<file path="src/rtl/matraptor_row_dispatcher_if.sv">
// Partial-product stream bus between the upstream source, the row dispatcher and the PE array.
// The dispatcher connects through the slave modport; the source/PE side uses master.
interface matraptor_row_dispatcher_if #(
  parameter int DATA_W  = 32,
  parameter int IDX_W   = 16,
  parameter int NUM_PES = 4
);
  logic               in_valid;
  logic               in_ready;
  logic [DATA_W-1:0]  in_val;
  logic [IDX_W-1:0]   in_row;
  logic [IDX_W-1:0]   in_col;
  logic               in_last;
  logic [NUM_PES-1:0] pe_valid;
  logic [NUM_PES-1:0] pe_ready;
  logic [DATA_W-1:0]  pe_val;
  logic [IDX_W-1:0]   pe_row;
  logic [IDX_W-1:0]   pe_col;
  logic               pe_last;
  logic [NUM_PES-1:0] pe_row_done;

  modport slave (
    input  in_valid, in_val, in_row, in_col, in_last, pe_ready, pe_row_done,
    output in_ready, pe_valid, pe_val, pe_row, pe_col, pe_last
  );

  modport master (
    output in_valid, in_val, in_row, in_col, in_last, pe_ready, pe_row_done,
    input  in_ready, pe_valid, pe_val, pe_row, pe_col, pe_last
  );
endinterface

</file>
<file path="src/rtl/matraptor_row_dispatcher.sv">
// Row-granular scheduler: binds each output row to one free PE (round-robin) and
// forwards only that row's beats to it, so a row is never split across PEs.
//   state  | meaning
//   IDLE   | waiting for the first beat of a stream
//   BIND   | picking a free PE for the row of the presented beat
//   STREAM | forwarding beats of cur_row to cur_pe
//   DRAIN  | last beat sent, waiting for every PE to go idle
//   DONE   | one-cycle all_done pulse
module matraptor_row_dispatcher #(
  parameter int DATA_W  = 32,
  parameter int IDX_W   = 16,
  parameter int NUM_PES = 4,
  parameter int CNT_W   = 16,
  localparam int PE_W   = (NUM_PES > 1) ? $clog2(NUM_PES) : 1
) (
  input  logic                       clk,
  input  logic                       rst_n,
  matraptor_row_dispatcher_if.slave  bus,
  output logic [NUM_PES-1:0]         pe_busy_o,
  output logic [PE_W-1:0]            cur_pe_o,
  output logic [CNT_W-1:0]           rows_dispatched_o,
  output logic                       all_done_o
);
  typedef enum logic [2:0] {S_IDLE, S_BIND, S_STREAM, S_DRAIN, S_DONE} state_t;

  state_t             state_q, state_d;
  logic [NUM_PES-1:0] busy_q, busy_d;
  logic [PE_W-1:0]    rr_q, rr_d;
  logic [PE_W-1:0]    cur_pe_q, cur_pe_d;
  logic [IDX_W-1:0]   cur_row_q, cur_row_d;
  logic [CNT_W-1:0]   rows_q, rows_d;

  logic               found;
  logic [PE_W-1:0]    pick, pick_nxt, cand;
  logic               match, ready_c;
  logic [NUM_PES-1:0] pv_c;
  logic [DATA_W-1:0]  val_w;

  assign val_w       = bus.in_val;
  assign bus.pe_val  = val_w;
  assign bus.pe_row  = bus.in_row;
  assign bus.pe_col  = bus.in_col;
  assign bus.pe_last = bus.in_last;
  assign bus.in_ready = ready_c;
  assign bus.pe_valid = pv_c;

  // First non-busy PE at or after rr_q, wrapping modulo NUM_PES.
  always_comb begin
    int j;
    found = 1'b0;
    pick  = '0;
    cand  = '0;
    j     = 0;
    for (int i = 0; i < NUM_PES; i++) begin
      j = int'(rr_q) + i;
      if (j >= NUM_PES) j = j - NUM_PES;
      cand = PE_W'(j);
      if (!found && !busy_q[cand]) begin
        found = 1'b1;
        pick  = cand;
      end
    end
  end

  assign pick_nxt = (int'(pick) == NUM_PES - 1) ? '0 : pick + PE_W'(1);
  assign match    = (bus.in_row == cur_row_q);

  always_comb begin
    state_d   = state_q;
    busy_d    = busy_q & ~bus.pe_row_done;
    rr_d      = rr_q;
    cur_pe_d  = cur_pe_q;
    cur_row_d = cur_row_q;
    rows_d    = rows_q;
    ready_c   = 1'b0;
    pv_c      = '0;
    case (state_q)
      S_IDLE: begin
        if (bus.in_valid) begin
          state_d = S_BIND;
          rows_d  = '0;
        end
      end
      S_BIND: begin
        if (found) begin
          cur_pe_d     = pick;
          busy_d[pick] = 1'b1;
          cur_row_d    = bus.in_row;
          rr_d         = pick_nxt;
          if (rows_q != '1) rows_d = rows_q + CNT_W'(1);
          state_d      = S_STREAM;
        end
      end
      S_STREAM: begin
        // Binding lives in cur_pe/cur_row, so an early done pulse does not stop the row.
        if (match) begin
          ready_c        = bus.pe_ready[cur_pe_q];
          pv_c[cur_pe_q] = bus.in_valid;
        end
        if (bus.in_valid && ready_c && bus.in_last) state_d = S_DRAIN;
        else if (bus.in_valid && !match)            state_d = S_BIND;
      end
      S_DRAIN: begin
        if (busy_q == '0) state_d = S_DONE;
      end
      S_DONE:  state_d = S_IDLE;
      default: state_d = S_IDLE;
    endcase
  end

  always_ff @(posedge clk or negedge rst_n) begin
    if (!rst_n) begin
      state_q   <= S_IDLE;
      busy_q    <= '0;
      rr_q      <= '0;
      cur_pe_q  <= '0;
      cur_row_q <= '0;
      rows_q    <= '0;
    end else begin
      state_q   <= state_d;
      busy_q    <= busy_d;
      rr_q      <= rr_d;
      cur_pe_q  <= cur_pe_d;
      cur_row_q <= cur_row_d;
      rows_q    <= rows_d;
    end
  end

  assign pe_busy_o         = busy_q;
  assign cur_pe_o          = cur_pe_q;
  assign rows_dispatched_o = rows_q;
  assign all_done_o        = (state_q == S_DONE);
endmodule

</file>
<file path="src/flat_wrapper.sv">
// flat-port wrapper written by rule: the top's interface ports become plain ports
module matraptor_row_dispatcher_flat 
#(
  parameter int DATA_W  = 32,
  parameter int IDX_W   = 16,
  parameter int NUM_PES = 4,
  parameter int CNT_W   = 16,
  localparam int PE_W   = (NUM_PES > 1) ? $clog2(NUM_PES) : 1
)
  (clk, rst_n, pe_busy_o, cur_pe_o, rows_dispatched_o, all_done_o, bus_in_valid, bus_in_val, bus_in_row, bus_in_col, bus_in_last, bus_pe_ready, bus_pe_row_done, bus_in_ready, bus_pe_valid, bus_pe_val, bus_pe_row, bus_pe_col, bus_pe_last);
  matraptor_row_dispatcher_if #(.DATA_W(DATA_W), .IDX_W(IDX_W), .NUM_PES(NUM_PES)) bus_i ();
  input  logic clk;
  input  logic rst_n;
  output logic [NUM_PES-1:0] pe_busy_o;
  output logic [PE_W-1:0] cur_pe_o;
  output logic [CNT_W-1:0] rows_dispatched_o;
  output logic all_done_o;
  input wire logic [$bits(bus_i.in_valid)-1:0] bus_in_valid;
  input wire logic [$bits(bus_i.in_val)-1:0] bus_in_val;
  input wire logic [$bits(bus_i.in_row)-1:0] bus_in_row;
  input wire logic [$bits(bus_i.in_col)-1:0] bus_in_col;
  input wire logic [$bits(bus_i.in_last)-1:0] bus_in_last;
  input wire logic [$bits(bus_i.pe_ready)-1:0] bus_pe_ready;
  input wire logic [$bits(bus_i.pe_row_done)-1:0] bus_pe_row_done;
  output wire logic [$bits(bus_i.in_ready)-1:0] bus_in_ready;
  output wire logic [$bits(bus_i.pe_valid)-1:0] bus_pe_valid;
  output wire logic [$bits(bus_i.pe_val)-1:0] bus_pe_val;
  output wire logic [$bits(bus_i.pe_row)-1:0] bus_pe_row;
  output wire logic [$bits(bus_i.pe_col)-1:0] bus_pe_col;
  output wire logic [$bits(bus_i.pe_last)-1:0] bus_pe_last;
  assign bus_i.in_valid = bus_in_valid;
  assign bus_i.in_val = bus_in_val;
  assign bus_i.in_row = bus_in_row;
  assign bus_i.in_col = bus_in_col;
  assign bus_i.in_last = bus_in_last;
  assign bus_i.pe_ready = bus_pe_ready;
  assign bus_i.pe_row_done = bus_pe_row_done;
  assign bus_in_ready = bus_i.in_ready;
  assign bus_pe_valid = bus_i.pe_valid;
  assign bus_pe_val = bus_i.pe_val;
  assign bus_pe_row = bus_i.pe_row;
  assign bus_pe_col = bus_i.pe_col;
  assign bus_pe_last = bus_i.pe_last;
  matraptor_row_dispatcher #(.DATA_W(DATA_W), .IDX_W(IDX_W), .NUM_PES(NUM_PES), .CNT_W(CNT_W)) u_core (.clk(clk), .rst_n(rst_n), .bus(bus_i), .pe_busy_o(pe_busy_o), .cur_pe_o(cur_pe_o), .rows_dispatched_o(rows_dispatched_o), .all_done_o(all_done_o));
endmodule
</file>
<file path="config.mk">
export PLATFORM = asap7
export DESIGN_NAME = matraptor_row_dispatcher_flat
export DESIGN_NICKNAME = d
export VERILOG_FILES = /design/src/rtl/matraptor_row_dispatcher_if.sv /design/src/rtl/matraptor_row_dispatcher.sv /design/src/flat_wrapper.sv
export SDC_FILE = /design/constraint.sdc
export NUM_CORES = 1
export LEC_CHECK = 0
export BUFFER_PORTS_ARGS = -buffer_cell BUFx2_ASAP7_75t_R
export CELL_PAD_IN_SITES_DETAIL_PLACEMENT = 1
export CELL_PAD_IN_SITES_GLOBAL_PLACEMENT = 2
export CORE_UTILIZATION = 28
export CORNER = BC
export CTS_CLUSTER_SIZE = 40
export DETAILED_ROUTE_END_ITERATION = 16
export PLACE_DENSITY = 0.82
export SLEW_MARGIN = 10
export SYNTH_ARGS = -nofsm -noshare
export SYNTH_HDL_FRONTEND = slang
export SYNTH_SLANG_ARGS = --single-unit
export TNS_END_PERCENT = 5
</file>
<file path="constraint.sdc">
# times in ps, capacitances in fF
create_clock -name clk -period 310 [get_ports clk]
set_clock_uncertainty 10 [all_clocks]
set_input_delay 62 -clock clk [delete_from_list [all_inputs] [get_ports clk]]
set_output_delay 62 -clock clk [all_outputs]
set_load 1 [all_outputs]
</file>
<file path="asap7_excerpts/config.mk">
# From asap7/config.mk (excerpt)
# The design's config.mk overrides what is set with ?=.
export DONT_USE_CELLS          = *x1p*_ASAP7* *xp*_ASAP7*
export DONT_USE_CELLS          += SDF* ICG*
export IO_PLACER_H             ?= M4
export IO_PLACER_V             ?= M5
export MIN_ROUTING_LAYER       ?= M2
export MIN_CLK_ROUTING_LAYER   ?= M4
export MAX_ROUTING_LAYER       ?= M7
</file>
<file path="asap7_excerpts/tech.lef">
# From asap7/lef/asap7_tech_1x_201209.lef (excerpt)
LAYER M2
  TYPE ROUTING ;
  DIRECTION HORIZONTAL ;
  WIDTH 0.018 ;
  PITCH 0.045 0.036 ;
END M2
LAYER M3
  TYPE ROUTING ;
  DIRECTION VERTICAL ;
  PITCH 0.036 ;
  WIDTH 0.018 ;
END M3
LAYER M4
  TYPE ROUTING ;
  DIRECTION HORIZONTAL ;
  PITCH 0.048 ;
  WIDTH 0.024 ;
END M4
LAYER M5
  TYPE ROUTING ;
  DIRECTION VERTICAL ;
  PITCH 0.048 ;
  WIDTH 0.024 ;
END M5
LAYER M6
  TYPE ROUTING ;
  DIRECTION HORIZONTAL ;
  PITCH 0.064 ;
  WIDTH 0.032 ;
END M6
LAYER M7
  TYPE ROUTING ;
  DIRECTION VERTICAL ;
  PITCH 0.064 ;
  WIDTH 0.032 ;
  TYPE ROUTING ;
  DIRECTION VERTICAL ;
END M7
# From asap7/lef/asap7sc7p5t_28_R_1x_220121a.lef (excerpt)
SITE asap7sc7p5t
  CLASS CORE ;
  SIZE 0.054 BY 0.270 ;
END asap7sc7p5t
</file>
<file path="asap7_excerpts/setRC.tcl">
# From asap7/setRC.tcl (excerpt)
# Resistance in kohm and capacitance in fF, per um of wire. Final timing uses extracted values instead.
set_layer_rc -layer M2 -resistance 4.62311E-02 -capacitance 1.84542E-01
set_layer_rc -layer M3 -resistance 3.63251E-02 -capacitance 1.53955E-01
set_layer_rc -layer M4 -resistance 2.03083E-02 -capacitance 1.89434E-01
set_layer_rc -layer M5 -resistance 1.93005E-02 -capacitance 1.71593E-01
set_layer_rc -layer M6 -resistance 1.18619E-02 -capacitance 1.76146E-01
set_layer_rc -layer M7 -resistance 1.25311E-02 -capacitance 1.47030E-01
set_wire_rc -signal -resistance 3.23151E-02 -capacitance 1.73323E-01
set_wire_rc -clock -resistance 5.13971E-02 -capacitance 1.44549E-01
</file>
<file path="asap7_excerpts/cells.lib">
/* Parts of the Liberty data used for synthesis and timing (excerpt, values as in the source).
   Cells: for some kinds of gate, the type with the most instances after synthesis (run 1). It also
   covers part of the worst setup path after layout (run 1). Some of that path's arcs have their
   delay table, with only the index points near the path's slews and loads. The other tables are
   samples, cut to their first index points. Units and nominal conditions, the same in each file,
   are given once. Other cells, attributes and tables are omitted. */
/* asap7/lib/NLDM/asap7sc7p5t_AO_RVT_FF_nldm_211120.lib.gz */
library (asap7sc7p5t_AO_RVT_FF_nldm_211120) {
  delay_model : table_lookup;
  capacitive_load_unit (1,ff);
  leakage_power_unit : "1pW";
  time_unit : "1ps";
  voltage_unit : "1V";
  nom_temperature : 0;
  nom_voltage : 0.77;
  operating_conditions (PVT_0P77V_0C) {
    process : 1;
    temperature : 0;
    voltage : 0.77;
  }
  cell (AO21x1_ASAP7_75t_R) {
    area : 0.08748;
    leakage_power () {
      value : 82.0151;
    }
    pin (Y) {
      direction : output;
      function : "(A1 * A2) + (B)";
      max_capacitance : 46.08;
    }
    pin (A1) {
      direction : input;
      capacitance : 0.620008;
    }
    pin (A2) {
      direction : input;
      capacitance : 0.634173;
    }
    pin (B) {
      direction : input;
      capacitance : 0.634463;
    }
  }
}
/* asap7/lib/NLDM/asap7sc7p5t_INVBUF_RVT_FF_nldm_220122.lib.gz */
library (asap7sc7p5t_INVBUF_RVT_FF_nldm_211120) {
  lu_table_template (delay_template_7x7_x1) {
    variable_1 : input_net_transition;
    variable_2 : total_output_net_capacitance;
  }
  cell (BUFx2_ASAP7_75t_R) {
    area : 0.0729;
    leakage_power () {
      value : 86.9786;
    }
    pin (Y) {
      direction : output;
      function : "A";
      max_capacitance : 92.16;
    }
    pin (A) {
      direction : input;
      capacitance : 0.577042;
    }
  }
  cell (BUFx3_ASAP7_75t_R) {
    area : 0.08748;
    pin (Y) {
      direction : output;
      function : "A";
      max_capacitance : 92.16;
      timing () {
        related_pin : "A";
        timing_sense : positive_unate;
        timing_type : combinational;
        cell_rise (delay_template_7x7_x1) {
          index_1 ("10, 20, 40");
          index_2 ("1.44, 2.88");
          values ( \
            "13.1278, 14.7776", \
            "15.8255, 17.495", \
            "19.397, 21.1285" \
          );
        }
      }
    }
    pin (A) {
      direction : input;
      capacitance : 0.693513;
    }
  }
  cell (INVx1_ASAP7_75t_R) {
    area : 0.04374;
    leakage_power () {
      value : 32.6162;
    }
    pin (Y) {
      direction : output;
      function : "!A";
      max_capacitance : 46.08;
    }
    pin (A) {
      direction : input;
      capacitance : 0.683716;
    }
  }
}
/* asap7/lib/NLDM/asap7sc7p5t_SIMPLE_RVT_FF_nldm_211120.lib.gz */
library (asap7sc7p5t_SIMPLE_RVT_FF_nldm_250407) {
  lu_table_template (delay_template_7x7) {
    variable_1 : input_net_transition;
    variable_2 : total_output_net_capacitance;
  }
  cell (AND4x1_ASAP7_75t_R) {
    area : 0.10206;
    pin (Y) {
      direction : output;
      function : "(A * B * C * D)";
      max_capacitance : 46.08;
      timing () {
        related_pin : "D";
        timing_sense : positive_unate;
        timing_type : combinational;
        cell_rise (delay_template_7x7) {
          index_1 ("5, 10, 20, 40, 80");
          index_2 ("0.72, 1.44");
          values ( \
            "21.5407, 24.4278", \
            "22.1376, 25.022", \
            "23.1777, 26.0617", \
            "24.6138, 27.5692", \
            "26.7493, 29.7651" \
          );
        }
      }
    }
    pin (A) {
      direction : input;
      capacitance : 0.65759;
    }
    pin (B) {
      direction : input;
      capacitance : 0.613859;
    }
    pin (C) {
      direction : input;
      capacitance : 0.612111;
    }
    pin (D) {
      direction : input;
      capacitance : 0.630056;
    }
  }
  cell (AND5x1_ASAP7_75t_R) {
    area : 0.11664;
    pin (Y) {
      direction : output;
      function : "(A * B * C * D * E)";
      max_capacitance : 368.64;
      timing () {
        related_pin : "A";
        timing_sense : positive_unate;
        timing_type : combinational;
        cell_rise (delay_template_7x7) {
          index_1 ("5, 10, 20");
          index_2 ("5.76, 11.52, 23.04");
          values ( \
            "38.6892, 54.6222, 85.0969", \
            "39.8409, 55.7626, 86.2516", \
            "42.3615, 58.2987, 88.7789" \
          );
        }
      }
    }
    pin (A) {
      direction : input;
      capacitance : 0.565781;
    }
    pin (B) {
      direction : input;
      capacitance : 0.521039;
    }
    pin (C) {
      direction : input;
      capacitance : 0.519626;
    }
    pin (D) {
      direction : input;
      capacitance : 0.519304;
    }
    pin (E) {
      direction : input;
      capacitance : 0.560405;
    }
  }
  cell (AND5x2_ASAP7_75t_R) {
    area : 0.2916;
    pin (Y) {
      direction : output;
      function : "(A * B * C * D * E)";
      max_capacitance : 368.64;
      timing () {
        related_pin : "D";
        timing_sense : positive_unate;
        timing_type : combinational;
        cell_rise (delay_template_7x7) {
          index_1 ("10, 20, 40");
          index_2 ("5.76, 11.52");
          values ( \
            "36.7205, 45.7916", \
            "38.3119, 47.3859", \
            "40.7251, 49.857" \
          );
        }
      }
    }
    pin (A) {
      direction : input;
      capacitance : 1.08663;
    }
    pin (B) {
      direction : input;
      capacitance : 1.0386;
    }
    pin (C) {
      direction : input;
      capacitance : 1.07039;
    }
    pin (D) {
      direction : input;
      capacitance : 1.03709;
    }
    pin (E) {
      direction : input;
      capacitance : 1.02537;
    }
  }
  cell (XOR2x2_ASAP7_75t_R) {
    area : 0.16038;
    pin (Y) {
      direction : output;
      function : "(A * !B) + (!A * B)";
      max_capacitance : 92.16;
      timing () {
        related_pin : "A";
        timing_sense : non_unate;
        timing_type : combinational;
        cell_rise (delay_template_7x7) {
          index_1 ("20, 40");
          index_2 ("1.44, 2.88");
          values ( \
            "27.5547, 30.1879", \
            "31.3886, 34.001" \
          );
        }
      }
    }
    pin (A) {
      direction : input;
      capacitance : 0.995826;
    }
    pin (B) {
      direction : input;
      capacitance : 1.08174;
    }
  }
}
/* asap7/lib/NLDM/asap7sc7p5t_SEQ_RVT_FF_nldm_220123.lib */
library (asap7sc7p5t_SEQ_RVT_FF_nldm_220123) {
  lu_table_template (delay_template_7x7) {
    variable_1 : input_net_transition;
    variable_2 : total_output_net_capacitance;
  }
  power_lut_template (passive_power_template_7x1) {
    variable_1 : input_transition_time;
  }
  cell (DFFASRHQNx1_ASAP7_75t_R) {
    area : 0.37908;
    leakage_power () {
      value : 190.671;
    }
    pin (QN) {
      direction : output;
      function : "IQN";
      max_capacitance : 46.08;
      timing () {
        related_pin : "CLK";
        timing_sense : non_unate;
        timing_type : rising_edge;
        cell_fall (delay_template_7x7) {
          index_1 ("10, 20, 40");
          index_2 ("1.44, 2.88");
          values ( \
            "41.9779, 48.2945", \
            "44.7739, 51.0991", \
            "48.9207, 55.2367" \
          );
        }
      }
    }
    pin (CLK) {
      direction : input;
      capacitance : 0.503152;
      internal_power () {
        when : "(!D * !RESETN * !SETN * !QN)";
        rise_power (passive_power_template_7x1) {
          index_1 ("5, 10, 20");
          values ( \
            "0.3345, 0.32966, 0.324972" \
          );
        }
      }
    }
    pin (D) {
      direction : input;
      capacitance : 0.623429;
    }
    pin (RESETN) {
      direction : input;
      capacitance : 0.802909;
    }
    pin (SETN) {
      direction : input;
      capacitance : 1.16446;
    }
    ff (IQN,IQNN) {
      clear : "!SETN";
      clocked_on : "CLK";
      next_state : "!D";
      preset : "!RESETN";
    }
  }
}
</file>
* Yosys cells after proc, flatten, opt, wreduce, memory -nomap -nowiden
Index checks and enable logic that the tools add are counted.
Storage, ports and cells: register bits after elaboration 43, input bits 76, output and inout port bits 93
Cells by class: add/subtract/negate cells 9, $lt $le $gt $ge 12, equality and inequality tests 12, multiplexer cells 44, bitwise logic cells 4, reductions and logical operators 20
Operators with widths (number):
- 16-bit 2-to-1 mux | 3
- 16-bit one-hot mux with 2 select lines | 1
- 2-bit by 3-bit less-than comparator with 1-bit output (second input constant) | 6
- 2-bit 2-to-1 mux | 9
- 16-bit by 1-bit adder with 16-bit output (second input constant) | 1
- 16-bit equality test | 1
- 4-bit 2-to-1 mux | 4
- 16-bit inequality test (second input constant) | 1
- 3-bit 2-to-1 mux | 5
- 1-bit 2-to-1 mux | 14
- 3-bit one-hot mux with 4 select lines | 1
- 1-bit binary-select mux with 2-bit select | 5
- 3-bit >= comparator (second input constant) | 3
- 4-bit AND | 2
- 1-bit logical AND | 8
- 4-bit AND reduction | 2
- 2-bit by 1-bit subtractor with 2-bit output (second input constant) | 4
- 2-bit by 2-bit adder with 3-bit output (second input constant) | 2
- 3-bit by 2-bit equality test with 1-bit output (second input constant) | 2
- 1-bit zero test | 6
- 2-bit by 1-bit inequality test with 1-bit output (second input constant) | 3
- 1-bit demux with 2-bit select | 2
- 2-bit by 1-bit >= comparator with 1-bit output (second input constant) | 2
- 4-bit zero test | 1
- 13 further kinds | 13

* Logic depth before layout (Yosys ltp)
Gate-level depths: netlist (run 1).
word-level depth 21, depth in mapped cells 8, depth with buffers taken out 6

* Worst setup path before layout (run 1)
OpenSTA, ideal clock, no wires.
path kind input to output, start point input bus_in_row[11], end point output bus_pe_valid[0], arrival 194.6 ps, required time 238.0 ps, slack 43.4 ps, stages on the path 5, buffers on the path 0, cells stage by stage XOR2x2 AND4x1 AND5x1 AND5x1 AND4x1
Between the ends: word-level cells in the longest chain between the ends 3
RTL lines:
- start, declared | line flat_wrapper.sv:20 | input wire logic [$bits(bus_i.in_row)-1:0] bus_in_row;
- 16-bit equality test | line matraptor_row_dispatcher.sv:66 | assign match = (bus.in_row == cur_row_q);
- 4-bit 2-to-1 mux | line matraptor_row_dispatcher.sv:96 | if (match) begin
- 4-bit 2-to-1 mux | line matraptor_row_dispatcher.sv:77 | case (state_q)
- end, declared | line flat_wrapper.sv:26 | output wire logic [$bits(bus_i.pe_valid)-1:0] bus_pe_valid;
Every way passes these cells.

* Worst setup path after layout (run 1)
start point register u_core.cur_row_q[11], end point output bus_pe_valid[0]
Between the ends: word-level cells in the longest chain between the ends 3
RTL lines:
- start, declared | line matraptor_row_dispatcher.sv:30 | logic [IDX_W-1:0] cur_row_q, cur_row_d;
- start signal, assigned | line matraptor_row_dispatcher.sv:124 | cur_row_q <= cur_row_d;
- 16-bit equality test | line matraptor_row_dispatcher.sv:66
- 4-bit 2-to-1 mux | line matraptor_row_dispatcher.sv:96
- 4-bit 2-to-1 mux | line matraptor_row_dispatcher.sv:77
Every way passes these cells.

* The excerpt's cells in the synthesized netlist (run 1)
Cells by type:
- BUFx2 | number 71, total area 5.176 sq um
- DFFASRHQNx1 | number 43, total area 16.300 sq um
- AO21x1 | number 39, total area 3.412 sq um
- INVx1 | number 31, total area 1.356 sq um
- XOR2x2 | number 16, total area 2.566 sq um
- AND4x1 | number 8, total area 0.816 sq um
- AND5x1 | number 3, total area 0.350 sq um
- BUFx3 | number 1, total area 0.087 sq um
- other types (28) | number 113, total area 12.276 sq um
- all cells | number 325, total area 42.340 sq um

* Cell delays on the worst setup path of the routed design (run 1)
With extracted wires. A load is pins plus wire; the timer also models wire resistance, so a delay can differ from the table's value at that load.
Launch: path kind register to output, launch clock arrival 42.9 ps
Arc by arc:
- DFFASRHQNx1 | pins CLK to QN, edge in and out rise to fall, wire delay to the input 0.0 ps, input transition 19.1 ps, load capacitance 2.11 fF, cell delay 47.3 ps, output arrival 90.2 ps
- XOR2x2 | pins A to Y, edge in and out fall to rise, wire delay to the input 0.3 ps, input transition 23.4 ps, load capacitance 0.77 fF, cell delay 27.0 ps, output arrival 117.5 ps
- AND4x1 | pins D to Y, edge in and out rise to rise, wire delay to the input 0.1 ps, input transition 7.0 ps, load capacitance 1.03 fF, cell delay 23.0 ps, output arrival 140.5 ps
- AND5x1 | pins A to Y, edge in and out rise to rise, wire delay to the input 0.1 ps, input transition 12.2 ps, load capacitance 1.86 fF, cell delay 29.6 ps, output arrival 170.2 ps
- AND5x2 | pins D to Y, edge in and out rise to rise, wire delay to the input 0.1 ps, input transition 18.4 ps, load capacitance 4.72 fF, cell delay 36.0 ps, output arrival 206.4 ps
- AND4x1 | pins D to Y, edge in and out rise to rise, wire delay to the input 1.2 ps, input transition 23.3 ps, load capacitance 0.81 fF, cell delay 23.7 ps, output arrival 231.3 ps
- BUFx3 | pins A to Y, edge in and out rise to rise, wire delay to the input 0.1 ps, input transition 11.5 ps, load capacitance 1.12 fF, cell delay 13.1 ps, output arrival 244.5 ps
End of the path: arrival 244.6 ps, required time 238.0 ps, slack -6.6 ps

==> flow_metrics.py, run 1 <==
metrics = {
    "run_status": {
        "status": "finished, violations left",
        "violations": "negative setup slack",
    },
    "worst_setup_path": {
        "start_kind": "flop",
        "critPathArrivalTime_ps": 245,
        "critical_path.max_fanout": 6,
        "path_class": "reg2out",
        "cp_data_required_time_ps": 238,
        "end_kind": "output pin",
    },
    "routing": {
        "firstDrtPassIters": 3,
        "detail_route.wl_per_cell_um": 1.80,
        "via_per_inst": 6.12,
        "vias": 2911,
        "dr_wl_m3_um": 432,
        "drt-initial-drc-count": 77,
        "wl_m2_um": 308,
        "m4_length_um": 80,
        "antenna_left": 0,
        "routed_wl_um": 859,
        "remaining_drc_errors": 0,
    },
    "place": {
        "place_congestion": 0.508,
        "dp_cells": 460,
        "portBuffers": 72,
        "dp.final_hpwl_um": 656,
    },
    "die": {
        "core-area_um2": 149,
        "io_pins": 169,
        "start_util": 0.284,
        "die_area_um2": 204,
        "dieHeight_um": 14.3,
        "fp-row-count": 45,
        "die_w_um": 14.3,
    },
    "clocking": {
        "clk_latency_ps": 43,
        "h-tree-depth": 2,
        "cts_made_buffers": 5,
        "tritoncts": "built",
        "ctsLongestPathBuffers": 2,
        "cts_hold_buf": 0,
        "cts_sinks": 43,
        "cts.reportedPaths.clkPinSlew_ps": 20,
        "cts_root_buf": "BUFx4",
    },
    "flow_run": {
        "drv_cap": 0,
    },
    "timing": {
        "hold_violations": 0,
        "final_max_slew_viol_count": 0,
        "grt_setup_unrepaired": "true",
        "fin_ws_ps": -6.63,
        "post-route-min-period_ps": 317,
        "worstMarginPinSlew_ps": 151,
        "period_share": 1.02,
        "setup_viol": 4,
        "fmax_mhz": 3160,
        "slew_headroom": 0.529,
    },
    "synth": {
        "async_flop_share": 1.00,
        "ys_ff_latch": 43,
        "synth-seq-area-share": 0.385,
        "yosys_warnings": 1,
        "synth_top_area_frac": 0.385,
        "ys_top_cells_by_count": "BUFx2, DFFASRHQNx1, AO21x1",
        "yosysMostFrequentCell": "BUFx2",
        "synth_area_leaders": "DFFASRHQNx1, BUFx2, AO21x1",
        "syn_avg_cell_area_um2": 0.130,
        "syn_area_um2": 42.3,
        "synthCells": 325,
        "netlist-cell-type-count": 36,
        "synth_area_leader_cell": "DFFASRHQNx1",
        "synthFlopType": "DFFASRHQNx1",
    },
    "grt": {
        "grtUsageTotal": 0.0520,
        "grt_max_degree": 44,
        "grt_pass1_vias": 3021,
        "overflow": 0,
        "grt_pass1_wl_mm": 1.40,
    },
    "layout": {
        "drive_gt1_frac": 0.415,
        "fin_nets": 461,
        "area_growth_pct": 15.4,
        "fillCellCount": 865,
        "instances_no_fill": 476,
        "fin_util": 0.328,
        "diodes": 0,
    },
    "power_and_ir_drop": {
        "vdd_drop_max_mv": 5.57,
        "powerDensity_nw_per_um2": 24800,
        "power_leakage_uw": 0.0244,
    },
    "min_path": {
        "hp-class": "in2reg",
    },
}
==> critical path, stage by stage (launching register included) <==
cell         delay (ps)
DFFASRHQNx1          47
XOR2x2               27
AND4x1               23
AND5x1               30
AND5x2               36
AND4x1               24
BUFx3                13
==> where the power goes <==
part	switching, uW	internal (uW)
Clock	72.4	66.6
Combinational	338	370
Sequential	81.6	284
Total	492	720
==> layer usage <==
metal / GRT usage / share of wire / vias to the layer above
M7: 0 / 0 / -
M5: 0.0141 / 0.040 / 18
M4: 0.0262 / 0.093 / 109
M1: - / - / 1090
M6: 0.00343 / 0.0023 / 0
M3: 0.110 / 0.50 / 129
M2: 0.0998 / 0.36 / 1565
==> cells in the final DEF (no fill, tap or decap) <==
cell,instances
BUFx12,1
TIEHIx1,43
BUFx3,17
NAND2x1,10
AND5x1,2
OA22x2,1
XNOR2x2,1
AO211x2,2
OAI22x1,5
AOI22x1,1
OA21x2,18
AOI21x1,3
AND4x1,8
OAI21x1,15
OR2x2,7
XOR2x2,16
BUFx4,5
BUFx2,69
OR4x1,2
OR2x4,3
INVx4,1
OR5x1,2
OR4x2,1
AO21x1,39
OR3x1,1
AO32x1,1
NOR3x2,1
OA211x2,2
INVx1,31
OR3x4,4
AOI211x1,1
OR3x2,1
DFFASRHQNx1,43
NOR2x1,18
AND3x1,1
AND2x2,8
BUFx6f,1
AND5x2,1
==> cell families after synthesis <==
group           Yosys count  share of synthesized area
compound gates           88                      0.221
xor+xnor                 17                     0.0644
buf+inv                 106                      0.165
flops                    43                      0.385
other cells               1                    0.00103
simple gates             70                      0.164
==> sequential cells by signal (all words and copies together) (netlist names) <==
name                      count
u_core.cur_row_q             16
u_core.pe_busy_o              4
u_core.rows_dispatched_o     16
u_core.state_q                3
u_core.cur_pe_o               2
u_core.rr_q                   2
==> stage by stage <==
| stage | power, uW | instance area (um2) | hold slack [ps] | setup WS (ps) | TNS [ps] |
|---|---|---|---|---|---|
| after global placement | 1040 | 47.0 | 32.6 | 5.34 | 0 |
| after CTS | 1220 | 48.8 | 9.52 | -7.87 | -30.9 |
| after global routing | 1260 | 48.8 | 8.40 | -12.2 | -51.9 |
| after detailed placement | 1050 | 47.0 | 33.3 | 4.57 | 0 |
| final | 1210 | 48.8 | 10.5 | -6.63 | -25.8 |
| after floorplan | 971 | 44.2 | 30.2 | 43.4 | 0 |
==> final timing paths <==
check	startpoint	end	slack, ps	cells after the start
hold / removal	bus_pe_row_done[3]	u_core.pe_busy_o[3]	11	2
hold reg to reg	u_core.rows_dispatched_o[8]	u_core.rows_dispatched_o[8]	33	1
min in group asynchronous	rst_n	u_core.pe_busy_o[1]	32	1
setup reg to reg	u_core.rows_dispatched_o[3]	u_core.rows_dispatched_o[5]	32	6
setup / recovery	u_core.cur_row_q[11]	bus_pe_valid[0]	-7	6
max in group asynchronous	rst_n	u_core.rows_dispatched_o[8]	223	1
==> area by class of cell <==
type	count	area, um2	share of cell area
multi-input cells	175	19.2	0.393
well taps	90	2.62	0.0537
clock inverters	1	0.0875	0.00179
inverters	31	1.36	0.0278
clock buffers	7	0.816	0.0167
repair buffers	86	6.59	0.135
flip-flops and latches	43	16.3	0.334
tie cells	43	1.88	0.0385
==> what timing repair did <==
item | in CTS | in global routing
endpoints found under the setup margin | 5 | 5
setup buffers | 8 | 0
pin swaps | 1 | 1
gates resized for setup | 5 | 0
Power figures use the tool's default switching activity.
==> inputs of run 2 (changes only) <==
clock period = 300 ps   (was 310 ps; I/O delays follow)
==> run 2 against run 1 <==
  * The run still ends with negative setup slack unresolved
  * Clock power up 4%
  * Setup slack worse by 7.5 ps
  * Wire length up 0.35%
  * Cell area up 1.0%
  * Final cell count up 1.3%
  * First-iteration DRC count down 43%
  * Global-route usage about the same
  * Sequential share of layout area down 0.35 points
==> flow_metrics.py, run 2 (synthesis gave the netlist of run 1 again) <==
metrics = {
    "run_status": {
        "status": "finished, violations left",
        "violations": "negative setup slack",
    },
    "die": {
        "dieHeight_um": 14.3,
        "start_util": 0.284,
        "fp-row-count": 45,
        "io_pins": 169,
        "die_area_um2": 204,
        "die_w_um": 14.3,
        "core-area_um2": 149,
    },
    "grt": {
        "grt_max_degree": 44,
        "grtUsageTotal": 0.0522,
        "grt_pass1_wl_mm": 1.41,
        "overflow": 0,
        "grt_pass1_vias": 2943,
    },
    "clocking": {
        "h-tree-depth": 2,
        "cts_sinks": 43,
        "cts_made_buffers": 5,
        "cts_root_buf": "BUFx4",
        "clk_latency_ps": 44,
        "tritoncts": "built",
        "cts.reportedPaths.clkPinSlew_ps": 20,
        "ctsLongestPathBuffers": 2,
    },
    "routing": {
        "vias": 2959,
        "via_per_inst": 6.14,
        "firstDrtPassIters": 2,
        "drt-initial-drc-count": 44,
        "detail_route.wl_per_cell_um": 1.79,
        "antenna_left": 0,
        "routed_wl_um": 862,
        "remaining_drc_errors": 0,
    },
    "timing": {
        "period_share": 1.05,
        "slew_headroom": 0.538,
        "grt_setup_unrepaired": "true",
        "tns_ps": -62.2,
        "fin_hold_ws_ps": 7.76,
        "fin_ws_ps": -14.2,
        "fmax_mhz": 3180,
        "setup_viol": 5,
        "worstMarginPinSlew_ps": 148,
        "post-route-min-period_ps": 314,
        "final_max_slew_viol_count": 0,
        "hold_violations": 0,
    },
    "layout": {
        "fin_nets": 467,
        "drive_gt1_frac": 0.423,
        "finish.instance_area_um2": 49.4,
        "fillCellCount": 878,
        "layout_commonest_cell": "BUFx2",
        "area_growth_pct": 16.6,
        "final_cell_mix": "BUFx2, DFFASRHQNx1, TIEHIx1",
        "diodes": 0,
    },
    "place": {
        "placed_cell_area_um2": 47.5,
        "portBuffers": 72,
        "place_congestion": 0.508,
        "dp_slack_ps": -1.15,
        "dp.final_hpwl_um": 660,
    },
    "worst_setup_path": {
        "critPathArrivalTime_ps": 244,
        "cp_data_required_time_ps": 230,
        "start_kind": "flop",
        "path_class": "reg2out",
        "critical_path.max_fanout": 6,
        "end_kind": "output pin",
    },
    "power_and_ir_drop": {
        "powerDensity_nw_per_um2": 25400,
        "vdd_drop_max_mv": 5.27,
        "power_leakage_uw": 0.0249,
        "power.total_uw": 1260,
    },
    "flow_run": {
        "drv_cap": 0,
    },
    "min_path": {
        "hp-class": "in2reg",
    },
}
-- run 2: cell types whose count changed in the layout (fill, tap and decap cells not counted) --
cell | previous run | this run
BUFx2 | 69 | 70
BUFx3 | 17 | 22
-- run 2: where the power goes --
group          switching (uW)  internal, uW
logic                     350           386
clock network            74.8          68.8
registers                82.4           294
-- run 2: layout make-up --
cell class,instances,area [um2],share of cell area
multi-input cells,175,19.2,0.389
flip-flops and latches,43,16.3,0.330
repair buffers,92,7.10,0.144
well taps,90,2.62,0.0532
tie cells,43,1.88,0.0381
inverters,31,1.36,0.0275
clock buffers,7,0.816,0.0165
clock inverters,1,0.0875,0.00177
-- run 2: worst max-delay path: stages, from the launching register on --
cell,delay [ps]
DFFASRHQNx1,47
XOR2x2,27
AND4x1,22
AND5x1,29
AND5x2,36
AND4x1,23
BUFx2,14
-- run 2: what timing repair did --
action	in CTS	in global routing
endpoints found under the hold margin	0	0
setup endpoints to repair	5	5
pin swaps	1	0
gates resized for setup	4	0
hold buffers	0	0
setup buffers	7	1
-- run 2: path summary, 6_finish.rpt --
check                                            start                           end  slack [ps]  depth (start not counted)
max                                u_core.cur_row_q[7]               bus_pe_valid[0]         -14                          6
min                                 bus_pe_row_done[1]           u_core.pe_busy_o[1]           8                          2
max reg2reg                u_core.rows_dispatched_o[4]  u_core.rows_dispatched_o[12]          36                          7
min reg2reg                u_core.rows_dispatched_o[8]   u_core.rows_dispatched_o[8]          34                          1
max in group asynchronous                        rst_n   u_core.rows_dispatched_o[8]         218                          1
min in group asynchronous                        rst_n           u_core.pe_busy_o[2]          31                          1
-- run 2: routing by layer --
| layer | vias to the layer above | GRT usage | wire [um] |
|---|---|---|---|
| M4 | 108 | 0.0252 | 79 |
| M5 | 18 | 0.0143 | 34 |
| M6 | 0 | 0.00343 | 2 |
| M1 | 1102 | - | - |
| M3 | 139 | 0.105 | 418 |
| M2 | 1592 | 0.108 | 326 |
| M7 | - | 0 | 0 |
-- run 2: through the flow --
stage / instances / util
final: 482 / 0.331
after global routing: 482 / 0.331
after CTS: 481 / 0.331
after detailed placement: 466 / 0.319
after global placement: 466 / 0.319
after floorplan: 367 / -
